This run uses the IHP SG13G2 PDK with a modified .lib file. The gates' delay, capacitance and power values were changed, so the results differ from those of the original IHP SG13G2. The other PDK files (.lef, .gds, wire RC) are unchanged.

### config.mk
export PLATFORM = ihp-sg13g2
export DESIGN_NAME = lsu_req_issue
export DESIGN_NICKNAME = d
export VERILOG_FILES = /design/src/rtl/lsu_req_issue_pkg.sv /design/src/rtl/lsu_scoreboard.sv /design/src/rtl/lsu_req_issue.sv
export SDC_FILE = /design/constraint.sdc
export NUM_CORES = 1
export LEC_CHECK = 0
export ABC_AREA = 1
export BUFFER_PORTS_ARGS = -buffer_cell sg13g2_buf_2
export CELL_PAD_IN_SITES_DETAIL_PLACEMENT = 1
export CELL_PAD_IN_SITES_GLOBAL_PLACEMENT = 2
export CORE_ASPECT_RATIO = 0.5
export CORE_MARGIN = 30
export CORE_UTILIZATION = 36
export DETAILED_ROUTE_END_ITERATION = 6
export LIB_FILES = /design/modified/sg13g2_stdcell_typ_1p20V_25C.lib
export PLACE_DENSITY = 0.95
export SETUP_SLACK_MARGIN = 0.15
export SYNTH_ARGS = -nofsm -noshare
export SYNTH_HDL_FRONTEND = slang
export SYNTH_HIERARCHICAL = 1
export SYNTH_SLANG_ARGS = --single-unit
### constraint.sdc
create_clock -name clk -period 2.57 [get_ports clk]
set_input_delay 0.514 -clock clk [delete_from_list [all_inputs] [get_ports clk]]
set_output_delay 0.514 -clock clk [all_outputs]
set_load 0.01 [all_outputs]
### src/rtl/lsu_req_issue_pkg.sv
// Shared definitions for the LSU request-issue slice.
//   - exc_cause_e : exception cause encoding {store, crossborder}
//   - F3_*        : load/store width/sign codes carried in func3
//   - MAX_OUTST_DEF : default bound on loads in flight (data-buffer FIFO depth)
//   - reg_mask()  : one-hot register mask helper, x0 never marked
package lsu_req_issue_pkg;

    localparam int MAX_OUTST_DEF = 4;

    typedef enum logic [1:0] {
        EXC_LD_MISALIGN = 2'b00,
        EXC_LD_RANGE    = 2'b01,
        EXC_ST_MISALIGN = 2'b10,
        EXC_ST_RANGE    = 2'b11
    } exc_cause_e;

    localparam logic [2:0] F3_LB  = 3'b000;
    localparam logic [2:0] F3_LH  = 3'b001;
    localparam logic [2:0] F3_LW  = 3'b010;
    localparam logic [2:0] F3_LBU = 3'b100;
    localparam logic [2:0] F3_LHU = 3'b101;

    function automatic logic [31:0] reg_mask(input logic [4:0] idx, input logic en);
        logic [31:0] m;
        m = '0;
        if (en && (idx != 5'd0)) begin
            m[idx] = 1'b1;
        end
        return m;
    endfunction

endpackage

### src/rtl/lsu_scoreboard.sv
// Per-register pending-load scoreboard.
//   set_mask / clr_mask : registers to mark / release at the next edge (set wins)
//   rs1, rs2, rd        : lookup indices
//   pend_rs1/2, pend_rd : registered pending state of the looked-up registers
// Bit 0 is forced clear so x0 never reads as pending.
module lsu_scoreboard
    import lsu_req_issue_pkg::*;
(
    input  logic        clk,
    input  logic        rst_n,
    input  logic [31:0] set_mask,
    input  logic [31:0] clr_mask,
    input  logic [4:0]  rs1,
    input  logic [4:0]  rs2,
    input  logic [4:0]  rd,
    output logic        pend_rs1,
    output logic        pend_rs2,
    output logic        pend_rd
);

    logic [31:0] pending_q;
    logic [31:0] pending_d;

    always_comb begin
        pending_d = ((pending_q & ~clr_mask) | set_mask) & 32'hFFFF_FFFE;
    end

    always_ff @(posedge clk or negedge rst_n) begin
        if (!rst_n) begin
            pending_q <= '0;
        end else begin
            pending_q <= pending_d;
        end
    end

    assign pend_rs1 = pending_q[rs1];
    assign pend_rs2 = pending_q[rs2];
    assign pend_rd  = pending_q[rd];

endmodule

### src/rtl/lsu_req_issue.sv
// Load/store request issue toward the data buffer.
// Holds one EX op in a request slot until the data buffer enqueues it (or
// flags it as an address error), counts loads in flight, keeps a pending
// scoreboard per destination register, registers load returns for writeback
// and pulses an exception on an errored slot.
// Ports:
//   EX side   : ex_valid/ex_load/ex_store/ex_func3/ex_rd/ex_addr/ex_wdata, ex_ready
//   ID side   : rs1, rs2 -> hazard (and byp1_en/byp2_en when bypass is built)
//   Buffer    : func3, rd, in_top_address, data_to_mem, in_top_load, in_top_store,
//               full, er_load_n/er_load_c/er_store_n/er_store_c
//   Return    : out_wr_reg, out_rd, o_rd_final_data -> wb_en, wb_rd, wb_data
//   Exception : exc_valid, exc_cause, exc_addr
// Build option LSU_WB_BYPASS_EN: a source matching the register being written
// back this cycle is not a hazard; byp1_en/byp2_en select wb_data instead.
module lsu_req_issue
    import lsu_req_issue_pkg::*;
#(
    parameter int MAX_OUTST = MAX_OUTST_DEF
) (
    input  logic        clk,
    input  logic        rst_n,
    input  logic        ex_valid,
    input  logic        ex_load,
    input  logic        ex_store,
    input  logic [2:0]  ex_func3,
    input  logic [4:0]  ex_rd,
    input  logic [31:0] ex_addr,
    input  logic [31:0] ex_wdata,
    output logic        ex_ready,
    input  logic [4:0]  rs1,
    input  logic [4:0]  rs2,
    output logic        hazard,
`ifdef LSU_WB_BYPASS_EN
    output logic        byp1_en,
    output logic        byp2_en,
`endif
    output logic [2:0]  func3,
    output logic [4:0]  rd,
    output logic [31:0] in_top_address,
    output logic [31:0] data_to_mem,
    output logic        in_top_load,
    output logic        in_top_store,
    input  logic        full,
    input  logic        er_load_n,
    input  logic        er_load_c,
    input  logic        er_store_n,
    input  logic        er_store_c,
    input  logic        out_wr_reg,
    input  logic [4:0]  out_rd,
    input  logic [31:0] o_rd_final_data,
    output logic        wb_en,
    output logic [4:0]  wb_rd,
    output logic [31:0] wb_data,
    output logic        exc_valid,
    output logic [1:0]  exc_cause,
    output logic [31:0] exc_addr
);

    localparam int CNT_W = $clog2(MAX_OUTST + 1);
    localparam int SUM_W = CNT_W + 1;

    logic             slot_v_q, slot_v_d;
    logic             slot_load_q, slot_load_d;
    logic             slot_store_q, slot_store_d;
    logic [2:0]       slot_func3_q, slot_func3_d;
    logic [4:0]       slot_rd_q, slot_rd_d;
    logic [31:0]      slot_addr_q, slot_addr_d;
    logic [31:0]      slot_wdata_q, slot_wdata_d;
    logic [CNT_W-1:0] outst_q, outst_d;
    logic             wb_en_q, wb_en_d;
    logic [4:0]       wb_rd_q, wb_rd_d;
    logic [31:0]      wb_data_q, wb_data_d;
    logic             exc_valid_q, exc_valid_d;
    logic [1:0]       exc_cause_q, exc_cause_d;
    logic [31:0]      exc_addr_q, exc_addr_d;

    logic             err, retire, enqueue, accept, block;
    logic             slot_load_pend, ld_enq, ret_ok;
    logic [SUM_W-1:0] outst_sum;
    logic             pend_rs1, pend_rs2, pend_rd;
    logic [31:0]      set_mask, clr_mask;

    assign err     = er_load_n | er_load_c | er_store_n | er_store_c;
    assign retire  = slot_v_q & (~full | err);
    assign enqueue = slot_v_q & ~full & ~err;
    assign ld_enq  = enqueue & slot_load_q;

    // A slot load that is not erroring is already committed to the buffer,
    // so it counts toward the in-flight bound alongside the registered count.
    assign slot_load_pend = slot_v_q & slot_load_q & ~err;
    assign outst_sum      = {1'b0, outst_q} + {{CNT_W{1'b0}}, slot_load_pend};
    assign block          = ex_load & (pend_rd | (outst_sum >= SUM_W'(MAX_OUTST)));
    assign ex_ready       = (~slot_v_q | retire) & ~block;
    assign accept         = ex_valid & ex_ready;

    // Returns with nothing in flight are stale (e.g. arriving after a reset).
    assign ret_ok = out_wr_reg & (outst_q != '0);

    assign set_mask = reg_mask(ex_rd, accept & ex_load);
    assign clr_mask = reg_mask(wb_rd_q, wb_en_q)
                    | reg_mask(slot_rd_q, slot_v_q & err & slot_load_q);

    lsu_scoreboard u_scoreboard (
        .clk      (clk),
        .rst_n    (rst_n),
        .set_mask (set_mask),
        .clr_mask (clr_mask),
        .rs1      (rs1),
        .rs2      (rs2),
        .rd       (ex_rd),
        .pend_rs1 (pend_rs1),
        .pend_rs2 (pend_rs2),
        .pend_rd  (pend_rd)
    );

`ifdef LSU_WB_BYPASS_EN
    assign byp1_en = wb_en_q & (rs1 == wb_rd_q) & (rs1 != 5'd0);
    assign byp2_en = wb_en_q & (rs2 == wb_rd_q) & (rs2 != 5'd0);
    assign hazard  = (pend_rs1 & ~byp1_en) | (pend_rs2 & ~byp2_en);
`else
    assign hazard  = pend_rs1 | pend_rs2;
`endif

    always_comb begin
        slot_v_d     = slot_v_q;
        slot_load_d  = slot_load_q;
        slot_store_d = slot_store_q;
        slot_func3_d = slot_func3_q;
        slot_rd_d    = slot_rd_q;
        slot_addr_d  = slot_addr_q;
        slot_wdata_d = slot_wdata_q;
        if (accept) begin
            slot_v_d     = 1'b1;
            slot_load_d  = ex_load;
            slot_store_d = ex_store;
            slot_func3_d = ex_func3;
            slot_rd_d    = ex_rd;
            slot_addr_d  = ex_addr;
            slot_wdata_d = ex_wdata;
        end else if (retire) begin
            slot_v_d = 1'b0;
        end

        outst_d = outst_q;
        if (ld_enq && !ret_ok) begin
            outst_d = outst_q + CNT_W'(1);
        end else if (!ld_enq && ret_ok) begin
            outst_d = outst_q - CNT_W'(1);
        end

        wb_en_d   = ret_ok & (out_rd != 5'd0);
        wb_rd_d   = ret_ok ? out_rd : wb_rd_q;
        wb_data_d = ret_ok ? o_rd_final_data : wb_data_q;

        exc_valid_d = slot_v_q & err;
        exc_cause_d = exc_valid_d ? {slot_store_q, er_load_c | er_store_c} : exc_cause_q;
        exc_addr_d  = exc_valid_d ? slot_addr_q : exc_addr_q;
    end

    always_ff @(posedge clk or negedge rst_n) begin
        if (!rst_n) begin
            slot_v_q     <= 1'b0;
            slot_load_q  <= 1'b0;
            slot_store_q <= 1'b0;
            slot_func3_q <= '0;
            slot_rd_q    <= '0;
            slot_addr_q  <= '0;
            slot_wdata_q <= '0;
            outst_q      <= '0;
            wb_en_q      <= 1'b0;
            wb_rd_q      <= '0;
            wb_data_q    <= '0;
            exc_valid_q  <= 1'b0;
            exc_cause_q  <= '0;
            exc_addr_q   <= '0;
        end else begin
            slot_v_q     <= slot_v_d;
            slot_load_q  <= slot_load_d;
            slot_store_q <= slot_store_d;
            slot_func3_q <= slot_func3_d;
            slot_rd_q    <= slot_rd_d;
            slot_addr_q  <= slot_addr_d;
            slot_wdata_q <= slot_wdata_d;
            outst_q      <= outst_d;
            wb_en_q      <= wb_en_d;
            wb_rd_q      <= wb_rd_d;
            wb_data_q    <= wb_data_d;
            exc_valid_q  <= exc_valid_d;
            exc_cause_q  <= exc_cause_d;
            exc_addr_q   <= exc_addr_d;
        end
    end

    // The in-flight bound on acceptance must keep the counter from overflowing.
    always_ff @(posedge clk) begin
        if (rst_n) begin
            assert (!(ld_enq && !ret_ok && (outst_q == CNT_W'(MAX_OUTST))));
        end
    end

    assign func3          = slot_func3_q;
    assign rd             = slot_rd_q;
    assign in_top_address = slot_addr_q;
    assign data_to_mem    = slot_wdata_q;
    assign in_top_load    = slot_v_q & slot_load_q;
    assign in_top_store   = slot_v_q & slot_store_q;
    assign wb_en          = wb_en_q;
    assign wb_rd          = wb_rd_q;
    assign wb_data        = wb_data_q;
    assign exc_valid      = exc_valid_q;
    assign exc_cause      = exc_cause_q;
    assign exc_addr       = exc_addr_q;

endmodule
### ihp-sg13g2_excerpts/config.mk
# From ihp-sg13g2/config.mk (excerpt)
# The design's config.mk overrides what is set with ?=.
export DONT_USE_CELLS += \
sg13g2_lgcp_1 \
sg13g2_sighold \
sg13g2_slgcp_1 \
sg13g2_dfrbp_2
export IO_PLACER_V ?= Metal2
export IO_PLACER_H ?= Metal3
export MIN_ROUTING_LAYER    ?= Metal2
export MAX_ROUTING_LAYER    ?= Metal5
### ihp-sg13g2_excerpts/tech.lef
# From ihp-sg13g2/lef/sg13g2_tech.lef (excerpt)
LAYER Metal1
  TYPE ROUTING ;
  DIRECTION HORIZONTAL ;
  PITCH 0.42 ;
  WIDTH 0.16 ;
END Metal1
LAYER Metal2
  TYPE ROUTING ;
  DIRECTION VERTICAL ;
  PITCH 0.48 ;
  WIDTH 0.20 ;
END Metal2
LAYER Metal3
  TYPE ROUTING ;
  DIRECTION HORIZONTAL ;
  PITCH 0.42 ;
  WIDTH 0.20 ;
END Metal3
LAYER Metal4
  TYPE ROUTING ;
  DIRECTION VERTICAL ;
  PITCH 0.48 ;
  WIDTH 0.20 ;
END Metal4
LAYER Metal5
  TYPE ROUTING ;
  DIRECTION HORIZONTAL ;
  PITCH 0.42 ;
  WIDTH 0.20 ;
END Metal5
# From ihp-sg13g2/lef/sg13g2_stdcell.lef (excerpt)
SITE CoreSite
  CLASS CORE ;
  SIZE 0.48 BY 3.78 ;
END CoreSite
### ihp-sg13g2_excerpts/setRC.tcl
# From ihp-sg13g2/setRC.tcl (excerpt)
# Resistance in kohm and capacitance in pF, per um of wire. Final timing uses extracted values instead.
set_layer_rc -layer Metal2 -resistance 2.53519E-03 -capacitance 1.69121E-04
set_layer_rc -layer Metal3 -resistance 1.54329E-03 -capacitance 1.82832E-04
set_layer_rc -layer Metal4 -resistance 6.31424E-04 -capacitance 1.66454E-04
set_layer_rc -layer Metal5 -resistance 6.84051E-04 -capacitance 8.57431E-05
set_wire_rc -signal -resistance 2.07259E-03 -capacitance 1.73072E-04
set_wire_rc -clock -resistance 2.48603E-03 -capacitance 1.44812E-04
### ihp-sg13g2_excerpts/modified/cells.lib
/* modified .lib (not the original values) */
/* Excerpt of the modified library that the flow read. Cells: for some kinds of gate, the type with
   the most instances after synthesis. Some cells of the worst setup path after synthesis are
   included. Delay tables are given for some arcs of that path, cut to the rows and columns near its
   slews and loads. The other tables are samples, cut to their first index points. Everything else
   is left out. */
/* /design/modified/sg13g2_stdcell_typ_1p20V_25C.lib (modified) */
library (sg13g2_stdcell_typ_1p20V_25C) {
  delay_model : table_lookup;
  capacitive_load_unit (1,pf);
  leakage_power_unit : "1pW";
  time_unit : "1ns";
  voltage_unit : "1V";
  nom_voltage : 1.2;
  power_lut_template (POWER_7x7ds1) {
    variable_1 : input_transition_time;
    variable_2 : total_output_net_capacitance;
  }
  lu_table_template (TIMING_DELAY_7x7ds1) {
    variable_1 : input_net_transition;
    variable_2 : total_output_net_capacitance;
  }
  power_lut_template (passive_POWER_7x1ds1) {
    variable_1 : input_transition_time;
  }
  cell (sg13g2_a21oi_1) {
    area : 9.072;
    cell_leakage_power : 151.11;
    pin (Y) {
      direction : "output";
      function : "!((A1*A2)+B1)";
      timing () {
        related_pin : "A1";
        timing_sense : negative_unate;
        timing_type : combinational;
        cell_rise (TIMING_DELAY_7x7ds1) {
          index_1 ("0.0186, 0.0966");
          index_2 ("0.001, 0.0234");
          values ( \
            "0.0576995, 0.219805", \
            "0.0893568, 0.259729" \
          );
        }
      }
    }
    pin (A1) {
      direction : "input";
      capacitance : 0.00310434;
      rise_capacitance : 0.0030755;
      fall_capacitance : 0.00313318;
    }
    pin (A2) {
      direction : "input";
      capacitance : 0.00314097;
      rise_capacitance : 0.00318869;
      fall_capacitance : 0.00309325;
    }
    pin (B1) {
      direction : "input";
      capacitance : 0.00296464;
      rise_capacitance : 0.00303726;
      fall_capacitance : 0.00289202;
    }
  }
  cell (sg13g2_buf_4) {
    area : 14.5152;
    cell_leakage_power : 931.097;
    pin (X) {
      direction : "output";
      function : "A";
    }
    pin (A) {
      direction : "input";
      capacitance : 0.00429449;
      rise_capacitance : 0.00447667;
      fall_capacitance : 0.00411233;
    }
  }
  cell (sg13g2_buf_8) {
    area : 23.5872;
    pin (X) {
      direction : "output";
      function : "A";
      timing () {
        related_pin : "A";
        timing_sense : positive_unate;
        timing_type : combinational;
        cell_fall (TIMING_DELAY_7x7ds1) {
          index_1 ("0.0186, 0.0966");
          index_2 ("0.001, 0.1872");
          values ( \
            "0.0466502, 0.0951522", \
            "0.0741465, 0.123544" \
          );
        }
      }
    }
    pin (A) {
      direction : "input";
      capacitance : 0.0099363;
      rise_capacitance : 0.0101023;
      fall_capacitance : 0.00977036;
    }
  }
  cell (sg13g2_dfrbpq_1) {
    area : 48.9888;
    cell_leakage_power : 1087.4;
    pin (Q) {
      direction : "output";
      function : "IQ";
      timing () {
        related_pin : "CLK";
        timing_sense : non_unate;
        timing_type : rising_edge;
        cell_rise (TIMING_DELAY_7x7ds1) {
          index_1 ("0.0186, 0.0966");
          index_2 ("0.001, 0.0234");
          values ( \
            "0.121923, 0.172814", \
            "0.151229, 0.202568" \
          );
        }
      }
    }
    pin (CLK) {
      direction : "input";
      capacitance : 0.00382216;
      rise_capacitance : 0.0040977;
      fall_capacitance : 0.00350069;
      internal_power () {
        rise_power (passive_POWER_7x1ds1) {
          index_1 ("0.0186, 0.0966, 0.174");
          values ( \
            "0.0135876, 0.0131124, 0.0131449" \
          );
        }
      }
    }
    pin (D) {
      direction : "input";
      capacitance : 0.00195908;
      rise_capacitance : 0.00194515;
      fall_capacitance : 0.00197301;
    }
    pin (RESET_B) {
      direction : "input";
      capacitance : 0.00701959;
      rise_capacitance : 0.00703329;
      fall_capacitance : 0.00700816;
    }
    ff (IQ,IQN) {
      clear : "RESET_B'";
      clocked_on : "CLK";
      next_state : "D";
    }
  }
  cell (sg13g2_inv_1) {
    area : 5.4432;
    cell_leakage_power : 93.8748;
    pin (Y) {
      direction : "output";
      function : "!(A)";
    }
    pin (A) {
      direction : "input";
      capacitance : 0.00369901;
      rise_capacitance : 0.00376577;
      fall_capacitance : 0.00363227;
    }
  }
  cell (sg13g2_inv_4) {
    area : 10.8864;
    pin (Y) {
      direction : "output";
      function : "!(A)";
      timing () {
        related_pin : "A";
        timing_sense : negative_unate;
        timing_type : combinational;
        cell_fall (TIMING_DELAY_7x7ds1) {
          index_1 ("0.0186, 0.0966");
          index_2 ("0.001, 0.0936, 0.156");
          values ( \
            "0.0126864, 0.0562492, 0.0834155", \
            "0.0249446, 0.0917881, 0.121341" \
          );
        }
      }
    }
    pin (A) {
      direction : "input";
      capacitance : 0.0144752;
      rise_capacitance : 0.0147348;
      fall_capacitance : 0.0142155;
    }
  }
  cell (sg13g2_mux2_1) {
    area : 18.144;
    cell_leakage_power : 455.727;
    pin (X) {
      direction : "output";
      function : "(!S*A0)+(S*A1)";
      timing () {
        related_pin : "A0";
        timing_sense : positive_unate;
        timing_type : combinational;
        cell_rise (TIMING_DELAY_7x7ds1) {
          index_1 ("0.0186, 0.0966, 0.174");
          index_2 ("0.001, 0.0234");
          values ( \
            "0.0847611, 0.160528", \
            "0.122863, 0.198986", \
            "0.14879, 0.225872" \
          );
        }
      }
      internal_power () {
        related_pin : "S";
        rise_power (POWER_7x7ds1) {
          index_1 ("0.0186, 0.0966");
          index_2 ("0.001, 0.0234");
          values ( \
            "0.00925831, 0.00964652", \
            "0.00916514, 0.00953366" \
          );
        }
      }
    }
    pin (A0) {
      direction : "input";
      capacitance : 0.00297519;
      rise_capacitance : 0.00302062;
      fall_capacitance : 0.00292975;
    }
    pin (A1) {
      direction : "input";
      capacitance : 0.00308653;
      rise_capacitance : 0.00313178;
      fall_capacitance : 0.00304128;
    }
    pin (S) {
      direction : "input";
      capacitance : 0.00540383;
      rise_capacitance : 0.00545335;
      fall_capacitance : 0.00535431;
    }
  }
  cell (sg13g2_nand2_1) {
    area : 7.2576;
    cell_leakage_power : 150.304;
    pin (Y) {
      direction : "output";
      function : "!(A*B)";
      timing () {
        related_pin : "A";
        timing_sense : negative_unate;
        timing_type : combinational;
        cell_rise (TIMING_DELAY_7x7ds1) {
          index_1 ("0.0186, 0.0966");
          index_2 ("0.001, 0.0234, 0.039");
          values ( \
            "0.0229452, 0.0877289, 0.131397", \
            "0.0441427, 0.130808, 0.176034" \
          );
        }
      }
    }
    pin (A) {
      direction : "input";
      capacitance : 0.00366513;
      rise_capacitance : 0.0037181;
      fall_capacitance : 0.00361216;
    }
    pin (B) {
      direction : "input";
      capacitance : 0.00378221;
      rise_capacitance : 0.00393196;
      fall_capacitance : 0.00363245;
    }
  }
  cell (sg13g2_nor2_1) {
    area : 7.2576;
    cell_leakage_power : 116.093;
    pin (Y) {
      direction : "output";
      function : "!(A+B)";
      timing () {
        related_pin : "A";
        timing_sense : negative_unate;
        timing_type : combinational;
        cell_fall (TIMING_DELAY_7x7ds1) {
          index_1 ("0.0186, 0.0966, 0.174");
          index_2 ("0.001, 0.0234, 0.039");
          values ( \
            "0.0193632, 0.0590278, 0.0856679", \
            "0.0396063, 0.0949002, 0.123526", \
            "0.0512149, 0.122157, 0.155579" \
          );
        }
      }
      timing () {
        related_pin : "B";
        timing_sense : negative_unate;
        timing_type : combinational;
        cell_rise (TIMING_DELAY_7x7ds1) {
          index_1 ("0.0186, 0.0966, 0.174");
          index_2 ("0.001, 0.0234, 0.039");
          values ( \
            "0.0272916, 0.129271, 0.198642", \
            "0.0449051, 0.156455, 0.225903", \
            "0.0544191, 0.182066, 0.252505" \
          );
        }
      }
      internal_power () {
        related_pin : "B";
        rise_power (POWER_7x7ds1) {
          index_1 ("0.0186, 0.0966");
          index_2 ("0.001, 0.0234");
          values ( \
            "0.00206115, 0.00244667", \
            "0.00198418, 0.00221294" \
          );
        }
      }
    }
    pin (A) {
      direction : "input";
      capacitance : 0.00340556;
      rise_capacitance : 0.00337364;
      fall_capacitance : 0.00343748;
    }
    pin (B) {
      direction : "input";
      capacitance : 0.00326935;
      rise_capacitance : 0.0033519;
      fall_capacitance : 0.00318678;
    }
  }
  cell (sg13g2_nor2b_2) {
    area : 12.7008;
    pin (Y) {
      direction : "output";
      function : "!(A+!B_N)";
      timing () {
        related_pin : "A";
        timing_sense : negative_unate;
        timing_type : combinational;
        cell_fall (TIMING_DELAY_7x7ds1) {
          index_1 ("0.0186, 0.0966, 0.174");
          index_2 ("0.001, 0.0468");
          values ( \
            "0.0154402, 0.0586832", \
            "0.0302575, 0.0942572", \
            "0.0380544, 0.121009" \
          );
        }
      }
    }
    pin (A) {
      direction : "input";
      capacitance : 0.00635225;
      rise_capacitance : 0.00652734;
      fall_capacitance : 0.00617717;
    }
    pin (B_N) {
      direction : "input";
      capacitance : 0.00300213;
      rise_capacitance : 0.00305202;
      fall_capacitance : 0.00295223;
    }
  }
  cell (sg13g2_nor3_2) {
    area : 16.3296;
    pin (Y) {
      direction : "output";
      function : "!(A+B+C)";
      timing () {
        related_pin : "B";
        timing_sense : negative_unate;
        timing_type : combinational;
        cell_rise (TIMING_DELAY_7x7ds1) {
          index_1 ("0.0186, 0.0966");
          index_2 ("0.001, 0.0468");
          values ( \
            "0.0498171, 0.207434", \
            "0.0687176, 0.229836" \
          );
        }
      }
    }
    pin (A) {
      direction : "input";
      capacitance : 0.00645085;
      rise_capacitance : 0.00637718;
      fall_capacitance : 0.00652453;
    }
    pin (B) {
      direction : "input";
      capacitance : 0.00644202;
      rise_capacitance : 0.00644017;
      fall_capacitance : 0.00644385;
    }
    pin (C) {
      direction : "input";
      capacitance : 0.00624047;
      rise_capacitance : 0.00643233;
      fall_capacitance : 0.0060486;
    }
  }
  cell (sg13g2_o21ai_1) {
    area : 9.072;
    cell_leakage_power : 244.415;
    pin (Y) {
      direction : "output";
      function : "!((A1+A2)*B1)";
      timing () {
        related_pin : "A1";
        timing_sense : negative_unate;
        timing_type : combinational;
        cell_rise (TIMING_DELAY_7x7ds1) {
          index_1 ("0.0186, 0.0966");
          index_2 ("0.001, 0.0234");
          values ( \
            "0.0534732, 0.178902", \
            "0.0762786, 0.204826" \
          );
        }
      }
    }
    pin (A1) {
      direction : "input";
      capacitance : 0.00482132;
      rise_capacitance : 0.00495378;
      fall_capacitance : 0.00468886;
    }
    pin (A2) {
      direction : "input";
      capacitance : 0.00477706;
      rise_capacitance : 0.00504438;
      fall_capacitance : 0.00450973;
    }
    pin (B1) {
      direction : "input";
      capacitance : 0.00458977;
      rise_capacitance : 0.00471846;
      fall_capacitance : 0.00446109;
    }
  }
  cell (sg13g2_tielo) {
    area : 7.2576;
    cell_leakage_power : 80.4087;
    pin (L_LO) {
      direction : "output";
      function : "0";
    }
  }
  cell (sg13g2_xnor2_1) {
    area : 14.5152;
    cell_leakage_power : 389.534;
    pin (Y) {
      direction : "output";
      function : "!(A^B)";
      timing () {
        related_pin : "A";
        timing_sense : non_unate;
        timing_type : combinational;
        cell_rise (TIMING_DELAY_7x7ds1) {
          index_1 ("0.0186, 0.0966, 0.174");
          index_2 ("0.001, 0.0234, 0.039");
          values ( \
            "0.0446048, 0.15286, 0.226605", \
            "0.067189, 0.179238, 0.253281", \
            "0.0812187, 0.202021, 0.276703" \
          );
        }
      }
    }
    pin (A) {
      direction : "input";
      capacitance : 0.00719589;
      rise_capacitance : 0.00723837;
      fall_capacitance : 0.00715341;
    }
    pin (B) {
      direction : "input";
      capacitance : 0.00651304;
      rise_capacitance : 0.0065403;
      fall_capacitance : 0.00648577;
    }
  }
}
(results with the modified .lib)
==> After elaboration in Yosys (flattened, before gate mapping) <==
Index checks and enable logic that the tools add are counted.
{ "op_classes": {"shifts": 0, "addsub": 3, "muxes": 19, "mul": 0, "n_eq_ne": 0, "order_cmp": 9, "div_mod_pow": 0, "reduce_logical": 17, "n_bitwise": 31} }
{ "ops": {"columns": ["operator", "n"], "rows": [
  ["$mux 32", 3],
  ["$or 32x32->32", 2],
  ["$and 32x32->32", 1],
  ["$not 32->32", 1],
  ["$lt 5x6->1 const B", 5],
  ["$reduce_bool 5->1", 4],
  ["$and 1x1->1", 15],
  ["$bmux 1 s5", 3],
  ["$demux 1 s5", 3],
  ["$ge 5x1->1 const B", 3],
  ["$logic_and 1x1->1", 8],
  ["$mux 1", 8],
  ["$or 1x1->1", 8],
  ["$mux 3", 2],
  ["$add 3x1->4", 1],
  ["$ge 4x3->1 const B", 1],
  ["$not 1->1", 4],
  ["$reduce_bool 2->1", 2],
  ["$add 3x1->3 const B", 1],
  ["$reduce_bool 3->1", 1],
  ["$sub 3x1->3 const B", 1],
  ["$logic_not 1->1", 2]
]} }
{ "word_totals": {"latch_bits": 0, "input_bits": 130, "regBits": 182, "mem_count": 0, "out_inout_bits": 149, "ram_bits": 0, "romBits": 0} }

==> Longest topological paths before layout <==
{ "logic_depth": {"depth_word": 16, "ltp_mapped": 17, "mapped_depth_nobuf": 16} }

==> Hierarchy <==
The synthesis kept the hierarchy.
{ "modules_own_cells": {"columns": ["module", "cells_per_inst", "n_inst", "area_each_um2"], "rows": [
  ["lsu_req_issue", 720, 1, 12571.9],
  ["lsu_scoreboard", 346, 1, 4136.8]
]} }

==> Least setup slack after synthesis <==
OpenSTA, ideal clock, no wires.
{ "synth_path": {"path_type": "in2out", "startpoint": "input port ex_rd[1]", "endpoint": "output port ex_ready", "setup_slack_ns": 0.962, "n_path_buf": 1, "stages": 12, "arrival_time_ns": 1.094, "path_cell_list": "inv_4 buf_8 nor2_1 nor3_1 nor3_2 nor2_1 nor3_1 nor2_1 nor2_1 nor2b_2 nor2b_2 nor2_1"} }
{ "synth_between": {"elab_chain_cells": 6} }
{ "synth_rtl": {"columns": ["element", "line", "text"], "rows": [
  ["start, declared", "lsu_req_issue.sv:26", "input logic [4:0] ex_rd,"],
  ["$bmux 1 s5", "lsu_scoreboard.sv:38", "assign pend_rd = pending_q[rd];"],
  ["$mux 1 (implied by the code)", "lsu_scoreboard.sv:38", null],
  ["named net pend_rd", "lsu_req_issue.sv:80", "logic pend_rs1, pend_rs2, pend_rd;"],
  ["$or 1x1->1", "lsu_req_issue.sv:92", "assign block = ex_load & (pend_rd | (outst_sum >= SUM_W'(MAX_OUTST)));"],
  ["$and 1x1->1", "lsu_req_issue.sv:92", null],
  ["$not 1->1", "lsu_req_issue.sv:93", "assign ex_ready = (~slot_v_q | retire) & ~block;"],
  ["$and 1x1->1", "lsu_req_issue.sv:93", null],
  ["end, declared", "lsu_req_issue.sv:29", "output logic ex_ready,"]
]} }
The timed path passes the listed nets, and every way through them passes these cells. The select of a mux whose other input is x is not followed.

==> Worst setup path after layout <==
{ "layout_path": {"startpoint": "input port ex_rd[1]", "endpoint": "register slot_addr_q[7], in the netlist in_top_address[7]"} }
{ "layout_between": {"elab_chain_cells": 7} }
{ "layout_rtl": {"columns": ["element", "line", "text"], "rows": [
  ["$bmux 1 s5", "lsu_scoreboard.sv:38", null],
  ["$mux 1 (implied by the code)", "lsu_scoreboard.sv:38", null],
  ["named net pend_rd", "lsu_req_issue.sv:80", null],
  ["$or 1x1->1", "lsu_req_issue.sv:92", null],
  ["$and 1x1->1", "lsu_req_issue.sv:92", null],
  ["$not 1->1", "lsu_req_issue.sv:93", null],
  ["$and 1x1->1", "lsu_req_issue.sv:93", null],
  ["$and 1x1->1", "lsu_req_issue.sv:94", "assign accept = ex_valid & ex_ready;"],
  ["end signal, assigned", "lsu_req_issue.sv:182", "slot_addr_q <= slot_addr_d;"],
  ["end, declared", "lsu_req_issue.sv:67", "logic [31:0] slot_addr_q, slot_addr_d;"]
]} }
The timed path passes the listed nets, and every way through them passes these cells. The select of a mux whose other input is x is not followed.
A chain may end at the register's enable or synchronous reset.

==> The excerpt's cells in the synthesized netlist <==
{ "synth_cells_by_type": {"columns": ["lib_cell", "n", "area_um2"], "rows": [
  ["nor2_1", 327, 2373.2],
  ["dfrbpq_1", 182, 8916.0],
  ["inv_1", 130, 707.6],
  ["mux2_1", 64, 1161.2],
  ["a21oi_1", 45, 408.2],
  ["nand2_1", 39, 283.0],
  ["o21ai_1", 24, 217.7],
  ["buf_4", 15, 217.7],
  ["buf_8", 11, 259.5],
  ["inv_4", 6, 65.3],
  ["nor3_2", 4, 65.3],
  ["nor2b_2", 2, 25.4],
  ["xnor2_1", 1, 14.5],
  ["tielo", 1, 7.3],
  ["other types (15)", 215, 1986.7],
  ["total", 1066, 16708.8]
]} }

==> Slew, load and delay along the worst setup path after synthesis <==
OpenSTA, ideal clock, no wires.
{ "synth_launch": {"path_type": "in2out", "input_arrival_ns": 0.5140} }
{ "synth_path_arcs": {"columns": ["lib_cell", "arc", "edges", "input_transition_ns", "fanout", "load_cap_pF", "arc_delay_ns"], "rows": [
  ["inv_4", "A to Y", "rise to fall", 0.0000, 2, 0.0129, 0.0147],
  ["buf_8", "A to X", "fall to fall", 0.0103, 10, 0.0386, 0.0535],
  ["nor2_1", "B to Y", "fall to rise", 0.0220, 1, 0.0033, 0.0387],
  ["nor3_1", "C to Y", "rise to fall", 0.0376, 1, 0.0064, 0.0331],
  ["nor3_2", "B to Y", "fall to rise", 0.0272, 1, 0.0034, 0.0601],
  ["nor2_1", "A to Y", "rise to fall", 0.0455, 1, 0.0034, 0.0312],
  ["nor3_1", "B to Y", "fall to rise", 0.0207, 1, 0.0034, 0.0717],
  ["nor2_1", "A to Y", "rise to fall", 0.0636, 1, 0.0032, 0.0358],
  ["nor2_1", "B to Y", "fall to rise", 0.0229, 1, 0.0030, 0.0376],
  ["nor2b_2", "B_N to Y", "rise to rise", 0.0354, 3, 0.0140, 0.0964],
  ["nor2b_2", "A to Y", "rise to fall", 0.0584, 3, 0.0123, 0.0363],
  ["nor2_1", "B to Y", "fall to rise", 0.0280, 1, 0.0100, 0.0708]
]} }
{ "synth_capture": {"arrival_time_ns": 1.0938, "required_time_ns": 2.0560, "setup_slack_ns": 0.9622} }

(results with the modified .lib)
==> impl_metrics.py <==
metrics = {
    "clock_network": {
        "clock_latency_ns": 0.21,
        "htreeDepth": 5,
        "clk_pin_slew_ns": 0.02,
        "ctsResizeCount": 0,
        "postCtsSetupBuffers": 0,
        "cts_hold_buf": 0,
        "cts.sinks": 182,
        "numCtsBuffers": 49,
        "cts_tree": "built",
        "cts_max_path_buffers": 3,
        "cts_root_buf": "buf_16",
    },
    "global_routing": {
        "antenna_found_initial": 0,
        "overflow": 0,
        "grt_pass1_wl_um": 73600,
        "track_usage_pct": 8.37,
        "grt_max_degree": 17,
        "grt_pass1_vias": 9221,
    },
    "detailed_routing": {
        "dr_wl_metal4_um": 1520,
        "drtIter0Drc": 608,
        "dr_wl_metal3_um": 16300,
        "top_layer_used": "Metal5",
        "wl_per_cell_um": 35.3,
        "routed_via_density": 6.11,
        "routed_wl_um": 50900,
        "drc": 0,
        "drtPass1Iterations": 5,
        "ant_nets": 0,
        "num_vias": 8810,
        "metal2Wirelength_um": 33000,
    },
    "min_path": {
        "hold_depth": 2,
        "hold_class": "register to register",
    },
    "floorplanning": {
        "die_w_um": 365,
        "dieArea_um2": 77400,
        "well_tap_count": 0,
        "start_util_pct": 36.3,
        "io_pins": 279,
        "num_rows": 40,
        "core_area_um2": 46000,
        "die_y_um": 212,
    },
    "setup_path": {
        "crit_type": "primary input to register",
        "crit_arrival_ns": 2.19,
        "crit_fanout": 8,
        "cp-end-kind": "register",
        "rrSetupSlack_ns": 0.83,
        "crit_required_ns": 2.69,
        "startpoint_type": "primary input",
        "rr_worst_depth": 17,
    },
    "yosys": {
        "synth-warning-count": 4,
        "synth_area_per_cell_um2": 15.7,
        "synth_area_um2": 16700,
        "syn_inst": 1065,
        "syn_nets": 1195,
    },
    "sta": {
        "fin_skew_ns": 0.00464,
        "hold_viol_final": 0,
        "final.min_clock_period_ns": 2.07,
        "setup_viol": 0,
        "rsz0062_at_grt": "false",
        "slew_headroom_pct": 81.2,
        "finalSetupTns_ns": 0,
        "drv_fanout": 1,
        "layout_worst_path_cycle_share_pct": 80.6,
        "worstMarginPinSlew_ns": 0.471,
        "clock.fmax_ghz": 0.483,
        "slew_viol_final": 0,
    },
    "final_layout": {
        "utilization_pct": 46.7,
        "post_route_cells_drive_above_1_share_pct": 24.9,
        "area_growth_pct": 28.7,
        "num_antenna_cells": 0,
        "layout.nets": 1565,
    },
    "power": {
        "comb_power_share_pct": 17.1,
        "intPower_mw": 10.4,
        "power_switching_mw": 3.02,
        "clock_power_share_pct": 33.9,
        "swShare_pct": 22.5,
        "powerDensity_nw_per_um2": 626,
        "p_leak_nw": 2380,
        "ir_drop_mv": 10.6,
        "seq_power_share_pct": 49.0,
    },
    "outcome": {
        "violations": "fanout limit",
        "outcome": "finished with violations",
    },
    "flow_run": {
        "maxCapViolations": 0,
    },
    "place": {
        "dp_hpwl_um": 40700,
        "portBuffers": 278,
        "gp_congestion": 0.496,
    },
}
==> placed cells by master, fill, tap and decap left out, types with 5 or more instances in the layout <==
master and instances:
a21oi_1 45, buf_1 85, buf_16 49, buf_2 280, dfrbpq_1 182, inv_1 140
inv_4 6, mux2_1 64, nand2_1 39, nand3_1 11, nor2_1 327, nor2_2 10
nor2b_1 19, nor3_1 136, nor4_1 5, o21ai_1 24
==> power groups by stage <==
stage               Sequential, mW  Combinational, mW  Clock (mW)
CTS                           6.60               2.33        4.59
floorplan                     6.57               1.05           0
finish                        6.59               2.31        4.56
global placement              6.58               2.22           0
detailed placement            6.61               2.30           0
global route                  6.67               2.50        4.71
==> critical path, stage by stage <==
cell     delay (ns)
buf_2          0.08
buf_1          0.14
nand2_1        0.10
nand2_1        0.05
nand2_1        0.07
nand2_1        0.05
nor2_1         0.03
nor3_1         0.09
nor2_1         0.07
nor2_1         0.06
nor2b_2        0.11
nor2b_2        0.04
nor3_2         0.20
buf_1          0.18
buf_1          0.15
buf_1          0.16
nor2_1         0.06
nor2_1         0.06
==> final timing paths <==
kind	end	start
setup / recovery	in_top_address[7]	ex_rd[1]
hold / removal	data_to_mem[17]	data_to_mem[17]
setup reg to reg	in_top_address[7]	u_scoreboard/pending_q[4]
hold reg to reg	data_to_mem[17]	data_to_mem[17]
max in group asynchronous	wb_data[8]	rst_n
min in group asynchronous	data_to_mem[24]	rst_n
==> sequential cells by signal, indices dropped and copies added, names as in the netlist <==
name,flops
slot_store_q,1
rd,5
wb_data,32
outst_q,3
exc_cause,2
slot_load_q,1
u_scoreboard/pending_q,31
exc_valid,1
exc_addr,32
data_to_mem,32
in_top_address,32
func3,3
slot_v_q,1
wb_rd,5
wb_en,1
==> routing by layer <==
metal   vias up  GRT usage, %
Metal1     4281             -
Metal3      181          9.82
Metal4        4         0.361
Metal5        -             0
Metal2     4344          25.0
==> layout make-up <==
cell class              count  area [um^2]
clock buffers              49         2220
clock inverters            10         54.4
fillers                  3207        24500
inverters                 139          795
multi-input cells         698         6350
flip-flops and latches    182         8920
repair buffers            365         3160
==> metrics by stage <==
step | hold slack (ns) | instances | setup WS (ns) | total power, mW | area (um^2)
6_report | 0.239 | 1443 | 0.499 | 13.5 | 21500
5_1_grt | 0.247 | 1443 | 0.350 | 13.9 | 21500
4_1_cts | 0.239 | 1443 | 0.523 | 13.5 | 21500
3_5_place_dp | 0.233 | 1384 | 0.302 | 8.91 | 19200
3_3_place_gp | 0.228 | 1384 | 0.439 | 8.80 | 19200
2_1_floorplan | 0.216 | 1065 | 0.962 | 7.62 | 16700
(Power assumes the default switching activity.)
